### config.mk
export PLATFORM = asap7
export DESIGN_NAME = reg_hist_display
export DESIGN_NICKNAME = d
export VERILOG_FILES = /design/src/rtl/reg_hist_display.sv
export SDC_FILE = /design/constraint.sdc
export NUM_CORES = 1
export LEC_CHECK = 0
export BUFFER_PORTS_ARGS = -buffer_cell BUFx2_ASAP7_75t_R
export CAP_MARGIN = 25
export CELL_PAD_IN_SITES_DETAIL_PLACEMENT = 1
export CELL_PAD_IN_SITES_GLOBAL_PLACEMENT = 2
export CORE_MARGIN = 0.5
export CORE_UTILIZATION = 42
export CORNER = BC
export CTS_CLUSTER_SIZE = 14
export DETAILED_ROUTE_END_ITERATION = 7
export PLACE_DENSITY = 0.91
export SKIP_CTS_REPAIR_TIMING = 1
export SLEW_MARGIN = 20
export SYNTH_ARGS = -nofsm -noshare
export SYNTH_HDL_FRONTEND = slang
export SYNTH_SLANG_ARGS = --single-unit
### constraint.sdc
# times in ps, capacitances in fF
create_clock -name clk -period 320 [get_ports clk]
set_clock_uncertainty 10 [all_clocks]
set_input_delay 80 -clock clk [delete_from_list [all_inputs] [get_ports clk]]
set_output_delay 80 -clock clk [all_outputs]
set_load 1 [all_outputs]
### src/rtl/reg_hist_display.sv
// rtl/reg_hist_display.sv - capture history of the D-register output and scan it onto a 4-digit seven-segment display
// Optional build macro: DUP_SUPPRESS_EN (ignore a capture that repeats the newest entry)
module reg_hist_display #(
    parameter int REFRESH_DIV = 100000
) (
    input  logic       clk,
    input  logic       clr,
    input  logic [3:0] d_in,
    input  logic       cap,
    output logic [6:0] seg,
    output logic       dp,
    output logic [3:0] an,
    output logic [2:0] hist_cnt
);

    localparam int DIV_W = (REFRESH_DIV > 1) ? $clog2(REFRESH_DIV) : 1;
    localparam logic [DIV_W-1:0] DIV_LAST = DIV_W'(REFRESH_DIV - 1);

    localparam logic [6:0] SEG_BLANK = 7'b1111111;
    localparam logic [3:0] AN_OFF    = 4'b1111;

    typedef enum logic [1:0] {
        SCAN0 = 2'd0,
        SCAN1 = 2'd1,
        SCAN2 = 2'd2,
        SCAN3 = 2'd3
    } scan_t;

    scan_t            state;
    scan_t            state_nxt;
    logic [DIV_W-1:0] div;
    logic             tick;
    logic             do_cap;

    logic [3:0] h0;
    logic [3:0] h1;
    logic [3:0] h2;
    logic [3:0] h3;

    logic [1:0] digit_idx;
    logic [3:0] digit_val;
    logic       digit_lit;
    logic [6:0] seg_nxt;
    logic [3:0] an_nxt;
    logic       dp_nxt;

    // Active-low hex decode, bit order {g,f,e,d,c,b,a}; every nibble has a glyph.
    function automatic logic [6:0] hex7(input logic [3:0] v);
        logic [6:0] s;
        case (v)
            4'h0: s = 7'b1000000;
            4'h1: s = 7'b1111001;
            4'h2: s = 7'b0100100;
            4'h3: s = 7'b0110000;
            4'h4: s = 7'b0011001;
            4'h5: s = 7'b0010010;
            4'h6: s = 7'b0000010;
            4'h7: s = 7'b1111000;
            4'h8: s = 7'b0000000;
            4'h9: s = 7'b0010000;
            4'hA: s = 7'b0001000;
            4'hB: s = 7'b0000011;
            4'hC: s = 7'b1000110;
            4'hD: s = 7'b0100001;
            4'hE: s = 7'b0000110;
            4'hF: s = 7'b0001110;
            default: s = SEG_BLANK;
        endcase
        return s;
    endfunction

    assign tick = (div == DIV_LAST);

`ifdef DUP_SUPPRESS_EN
    // A repeat of the newest value is dropped, but an empty history always accepts.
    assign do_cap = cap && !((hist_cnt != 3'd0) && (d_in == h0));
`else
    assign do_cap = cap;
`endif

    // Refresh divider: one tick per digit slot, wrapping at REFRESH_DIV-1.
    always_ff @(posedge clk or posedge clr) begin
        if (clr) begin
            div <= '0;
        end else if (tick) begin
            div <= '0;
        end else begin
            div <= div + 1'b1;
        end
    end

    // Scan state register.
    always_ff @(posedge clk or posedge clr) begin
        if (clr) begin
            state <= SCAN0;
        end else begin
            state <= state_nxt;
        end
    end

    // Scan next-state plus the digit image for the current slot.
    always_comb begin
        state_nxt = state;
        digit_idx = 2'd0;
        digit_val = 4'h0;
        digit_lit = 1'b0;
        seg_nxt   = SEG_BLANK;
        an_nxt    = AN_OFF;
        dp_nxt    = 1'b1;

        case (state)
            SCAN0: begin
                digit_idx = 2'd0;
                digit_val = h0;
                if (tick) state_nxt = SCAN1;
            end
            SCAN1: begin
                digit_idx = 2'd1;
                digit_val = h1;
                if (tick) state_nxt = SCAN2;
            end
            SCAN2: begin
                digit_idx = 2'd2;
                digit_val = h2;
                if (tick) state_nxt = SCAN3;
            end
            SCAN3: begin
                digit_idx = 2'd3;
                digit_val = h3;
                if (tick) state_nxt = SCAN0;
            end
            default: begin
                state_nxt = SCAN0;
            end
        endcase

        // Only slots already holding a captured value are lit.
        digit_lit = ({1'b0, digit_idx} < hist_cnt);

        if (digit_lit) begin
            seg_nxt = hex7(digit_val);
            an_nxt  = ~(4'b0001 << digit_idx);
            dp_nxt  = (digit_idx != 2'd0);
        end
    end

    // History shift register: newest in h0, oldest falls off h3 when full.
    always_ff @(posedge clk or posedge clr) begin
        if (clr) begin
            h0 <= 4'h0;
            h1 <= 4'h0;
            h2 <= 4'h0;
            h3 <= 4'h0;
        end else if (do_cap) begin
            h3 <= h2;
            h2 <= h1;
            h1 <= h0;
            h0 <= d_in;
        end
    end

    // Valid-entry count, saturating at four.
    always_ff @(posedge clk or posedge clr) begin
        if (clr) begin
            hist_cnt <= 3'd0;
        end else if (do_cap && (hist_cnt != 3'd4)) begin
            hist_cnt <= hist_cnt + 3'd1;
        end
    end

    // Registered pin drivers, one cycle behind the scan state and history.
    always_ff @(posedge clk or posedge clr) begin
        if (clr) begin
            seg <= SEG_BLANK;
            an  <= AN_OFF;
            dp  <= 1'b1;
        end else begin
            seg <= seg_nxt;
            an  <= an_nxt;
            dp  <= dp_nxt;
        end
    end

endmodule

==> results of run 1 <==
## kinds of logic after synthesis
kind of cell	after synthesis	synth area share, %
compound gates	56	20.26
xor+xnor	12	5.153
fa+ha+maj	2	0.6974
buf+inv	37	4.921
flops	49	49.36
other cells	1	0.1162
simple gates	80	19.49
## sequential cells by signal, indices dropped and copies added, names as in the netlist
signal    count
h1            4
h3            4
hist_cnt      3
div          17
seg           7
h0            4
an            4
h2            4
state         2
## worst max path at each step
stage,from,end,slack (ps),depth (start not counted)
after global placement,state[1]$_DFFE_PP0P_,seg[2]$_DFF_PP1_,81,6
after detailed placement,state[0]$_DFFE_PP0P_,seg[3]$_DFF_PP1_,79,6
after global routing,state[0]$_DFFE_PP0P_,seg[3]$_DFF_PP1_,64,6
final,state[0]$_DFFE_PP0P_,seg[3]$_DFF_PP1_,73,6
after floorplan,clr,an[0]$_DFF_PP1_,88,1
after CTS,state[0]$_DFFE_PP0P_,seg[3]$_DFF_PP1_,74,6
## cell type report
cell class                      instances  area (sq um)
Clock inverter                          1       0.08748
Sequential cell                        49         18.57
Fill cell                             554         42.56
Inverter                               29         1.268
Clock buffer                            6        0.5395
Timing Repair Buffer                   25         1.939
Tap cell                               68         1.983
Multi-Input combinational cell        150         17.16
Tie cell                               49         2.143
## through the flow
stage	hold slack [ps]	area [sq um]	instances	worst slack (ps)	power, mW
finish	30.61	43.70	377	72.90	0.5018
global route	32.59	43.70	377	64.41	0.5191
CTS	31.18	43.70	377	73.94	0.5060
detailed placement	30.30	43.07	370	79.37	0.3981
global placement	29.96	43.07	370	81.37	0.3958
floorplan	28.48	39.73	285	87.90	0.3604
## synthesized netlist by cell type, types with 2 or more instances
cell type	number	share of area (%)
AND2x2_ASAP7_75t_R	24	5.6
AND3x1_ASAP7_75t_R	9	2.1
AO211x2_ASAP7_75t_R	7	4.3
AO21x1_ASAP7_75t_R	3	0.70
AO221x1_ASAP7_75t_R	4	1.5
AOI211x1_ASAP7_75t_R	6	2.8
AOI21x1_ASAP7_75t_R	9	2.8
BUFx2_ASAP7_75t_R	8	1.5
DFFASRHQNx1_ASAP7_75t_R	49	49
INVx1_ASAP7_75t_R	29	3.4
MAJx2_ASAP7_75t_R	2	0.70
NAND2x1_ASAP7_75t_R	17	4.0
NOR2x1_ASAP7_75t_R	3	0.70
OA211x2_ASAP7_75t_R	8	2.5
OA21x2_ASAP7_75t_R	11	3.0
OAI21x1_ASAP7_75t_R	5	1.5
OR2x2_ASAP7_75t_R	4	0.93
OR3x1_ASAP7_75t_R	9	2.1
OR4x1_ASAP7_75t_R	6	1.6
OR5x2_ASAP7_75t_R	2	0.70
XNOR2x2_ASAP7_75t_R	8	3.4
XOR2x2_ASAP7_75t_R	3	1.3
## layer usage
layer  global-route usage [%]  wire length (microns)
M5                      1.679                     10
M3                      14.98                    307
M7                          0                      0
M4                      1.803                     30
M2                      16.17                    247
M6                          0                      0
## where the power goes
part | internal, mW | switching (mW) | total, mW
clock | 0.0376 | 0.0728 | 0.110
sequential | 0.221 | 0.0231 | 0.244
combinational | 0.0779 | 0.0690 | 0.147
total | 0.337 | 0.165 | 0.502
==> metrics.txt, run 1 <==
overall track demand over capacity in global routing 7.098%; post-synthesis instance area 37.63 sq um; chip height 10.47 microns; hold_sp div[0]$_DFF_PP0_; ordered list of cells on the worst path BUFx3 > INVx1 > AOI211x1 > OR4x1 > OAI21x1 > AO221x1; Worst Setup Path Type flip-flop to flip-flop; pin count of the biggest net entering global routing 35; Initial Utilization 43.63%; final setup violation count 0; average routed wire per standard cell 1.578 microns; maximum buffer depth of the clock tree 2; HP Class flip-flop to flip-flop; count of buffer and inverter cells on the critical path 2; endpoint type of the worst setup path flip-flop; launching element type of the critical path flip-flop; flip-flop and latch count after synthesis 49; CTS tree done; top fanout value on the critical path 15; Gate Count Post-Synth 237; final setup TNS 0 ps; first-pass iteration count of the detailed router 4; Worst R2R Start state[0]$_DFFE_PP0P_; count of unresolved DRC violations after routing 0; number of buffers created by CTS 5; Leak 20.89 nW; final weighted congestion of routability-driven global placement 0.5401; number of placement rows 34; fraction of layout cells with a size suffix above 1 34.30%; unrepaired setup endpoints after global routing no; Worst VDD drop 2431 uV; number of warnings printed during yosys synthesis 1; max_slew headroom 59.94%; detailed-route vias per instance 6.117; Antenna diodes 0; clock sink count 49; later-pin clock latency in the skew report 42 ps; number of H-tree levels 2; final global-route overflow total 0; Horiz. Die Dim 10.47 microns; fraction of the yosys area taken by sequential cells 49.36%; biggest cell delay along the critical path 49 ps; Reg-to-Reg End seg[3]$_DFF_PP1_; Buffers on Ports 21; area growth from synthesis to final layout 16.12%; max-cap viol count 0; Min Clock Period, post-route 247.1 ps; Clock Root Buffer BUFx2_ASAP7_75t_R; leading cell types in the layout, fill and taps excluded 49 x DFFASRHQNx1_ASAP7_75t_R, 49 x TIEHIx1_ASAP7_75t_R, 29 x INVx1_ASAP7_75t_R, 26 x BUFx2_ASAP7_75t_R, 24 x AND2x2_ASAP7_75t_R; Vias 2306; gate family responsible for the most delay along the worst path buffers and inverters; IO Count 22; Power per Cell Area 11480 nW/um^2; run status completed; hold-critical path endpoint div[0]$_DFF_PP0_; global-route wire length before repair 1032 microns; final hold violation count 0; share of flip-flops with an asynchronous set or reset 100.0%; mean cell area of the mapped netlist 0.1588 sq um; DPL Wire Length 458.1 microns; via count of the first global-routing pass 2300; violation count after the first detailed-routing iteration 36; core box area 86.26 sq um; most common flop cell mapped by yosys DFFASRHQNx1_ASAP7_75t_R; crit path DAT 266 ps; fraction of the cycle the final worst path needs 77.22%; number of different library cells in the post-synthesis netlist 33; floorplan die area 109.5 sq um; clock transition at the registers of the reported paths 32 ps; post-detailed-route count of antenna-violating nets 0; CP required 339 ps; hold-critical path depth 0; cell at the slowest stage of the critical path INVx1_ASAP7_75t_R; Max Fclk 4047 MHz; Worst R2R Setup Slack 73 ps; total wirelength of the detailed-routed design 595 microns; R2R cell count 6; final core occ 50.66%; Worst Tran Pin Value 128.2 ps; Post-layout nets 316; Slew Viols, Final 0
Note: power is estimated with default switching activity, not from simulation.
==> run 2, diff against run 1 <==
clock period = 230 ps   (was 320 ps; I/O delays follow)
==> run 2 against run 1 <==
Net effect: register-to-register slack lost 66 ps; sequential power up 39%; sequential share of layout area decreased by 0.75 points; clock power grew 38%; total power is 38% higher; core utilization rose by 0.91 points; non-clock buffer count rose by 9; setup slack got worse by 66 ps; design area grew 1.8%; largest power group unchanged; critical path depth is 1 lower; via count fell by 0.48%.
==> metrics.txt, run 2 (synthesis results as in run 1) <==
HP Class primary input to flip-flop; clock transition at the registers of the reported paths 31 ps; first-pass iteration count of the detailed router 4; floorplan die area 109.5 sq um; Worst R2R Setup Slack 7 ps; detailed-route vias per instance 5.946; launching element type of the critical path flip-flop; register containing the most flip-flops in the final layout div; unrepaired setup endpoints after global routing no; registers with the highest flip-flop counts div: 17 flops, seg: 7 flops; final instance area 44.48 sq um; later-pin clock latency in the skew report 41 ps; IO Count 22; Reg-to-Reg End div[16]$_DFF_PP0_; total wirelength of the detailed-routed design 557 microns; run status completed; post-detailed-route count of antenna-violating nets 0; Worst VDD drop 4214 uV; hold-critical path endpoint h0[0]$_DFFE_PP0P_; biggest cell delay along the critical path 48 ps; CP required 249 ps; area growth from synthesis to final layout 18.21%; global-route wire length before repair 978 microns; final core occ 51.57%; final setup violation count 0; crit path DAT 242 ps; violation count after the first detailed-routing iteration 46; max_slew headroom 68.96%; average routed wire per standard cell 1.443 microns; Max Fclk 4479 MHz; Buffers on Ports 21; final setup TNS 0 ps; DPL Wire Length 425.5 microns; Most common cell on crit path OR5x2_ASAP7_75t_R; pin count of the biggest net entering global routing 50; leading cell types in the layout, fill and taps excluded 49 x DFFASRHQNx1_ASAP7_75t_R, 49 x TIEHIx1_ASAP7_75t_R, 29 x INVx1_ASAP7_75t_R, 26 x BUFx2_ASAP7_75t_R, 24 x AND2x2_ASAP7_75t_R; hold-critical path depth 2; count of unresolved DRC violations after routing 0; Slew Viols, Final 0; top fanout value on the critical path 6; overall track demand over capacity in global routing 6.751%; number of buffers created by CTS 5; area of placed instances 43.86 sq um; R2R cell count 5; Post-layout nets 325; maximum buffer depth of the clock tree 2; Largest register FFs 17; ordered list of cells on the worst path OR5x2 > OR5x2 > OR5x1 > INVx1 > AO21x2; via count of the first global-routing pass 2258; CTS tree done; cell at the slowest stage of the critical path DFFASRHQNx1_ASAP7_75t_R; final hold violation count 0; fill cell instance count of the final layout 574; core box area 86.26 sq um; final weighted congestion of routability-driven global placement 0.5348; final global-route overflow total 0; hold_sp d_in[0]; Antenna diodes 0; final worst setup slack 6.716 ps; chip height 10.47 microns; worst slack, placed 10.42 ps; fraction of the cycle the final worst path needs 97.08%; Leak 21.96 nW; Worst Tran Pin Value 99.33 ps; number of placement rows 34; number of H-tree levels 2; Clock Root Buffer BUFx2_ASAP7_75t_R; Horiz. Die Dim 10.47 microns; Power per Cell Area 15600 nW/um^2; Vias 2295; max-cap viol count 0; clock sink count 49; Worst R2R Start div[4]$_DFF_PP0_; Worst Setup Path Type flip-flop to flip-flop; Min Clock Period, post-route 223.3 ps; Initial Utilization 43.63%; final total power 0.6938 mW; fraction of layout cells with a size suffix above 1 36.16%; endpoint type of the worst setup path flip-flop
## run 2: changes by cell type in the layout (fill, tap and decap cells not counted), sizes merged
cell | before | now
BUF | 31 | 40
## run 2: layout make-up
class	instances	area, sq um	share of cell area [%]
clock buffers	6	0.5395	1.213
clock inverters	1	0.08748	0.1967
inverters	29	1.268	2.852
repair buffers	34	2.726	6.129
flip-flops and latches	49	18.57	41.76
well taps	68	1.983	4.458
tie cells	49	2.143	4.818
multi-input cells	150	17.16	38.58
## run 2: worst max path at each step
stage / from / endpoint / slack [ps] / cells after the start
2_1_floorplan: div[0]$_DFF_PP0_ / div[16]$_DFF_PP0_ / 2 / 5
3_3_place_gp: div[4]$_DFF_PP0_ / div[16]$_DFF_PP0_ / 13 / 5
3_5_place_dp: div[4]$_DFF_PP0_ / div[16]$_DFF_PP0_ / 10 / 5
4_1_cts: div[4]$_DFF_PP0_ / div[16]$_DFF_PP0_ / 6 / 5
5_1_grt: div[4]$_DFF_PP0_ / div[16]$_DFF_PP0_ / 1 / 5
6_report: div[4]$_DFF_PP0_ / div[16]$_DFF_PP0_ / 7 / 5
## run 2: where the power goes
| group | leakage, nW | switching (mW) | internal [mW] |
|---|---|---|---|
| registers | 5.65 | 0.0307 | 0.308 |
| logic | 15.9 | 0.0946 | 0.109 |
| clock network | 0.435 | 0.0992 | 0.0523 |
## run 2: worst max-delay path, delay by kind of cell, from the launching register on
family	cells	cell delay (ps)
DFF	1	48
buffers and inverters	1	9
AOI/OAI and AO/OA	1	15
and+or+nand+nor	3	129
## run 2: metal layers
metal | track usage, % | wire length (microns) | part of all wire [%]
M7 | 0 | 0 | 0
M6 | 0 | 0 | 0
M5 | 1.717 | 10 | 1.8
M4 | 1.803 | 30 | 5.4
M3 | 13.96 | 278 | 50
M2 | 15.54 | 237 | 43
## run 2: metrics by stage
| stage | hold WS, ps | cells |
|---|---|---|
| 6_report | 16.36 | 386 |
| 5_1_grt | 12.83 | 386 |
| 4_1_cts | 15.01 | 386 |
| 3_5_place_dp | 30.47 | 379 |
| 3_3_place_gp | 29.83 | 379 |
| 2_1_floorplan | 28.48 | 285 |
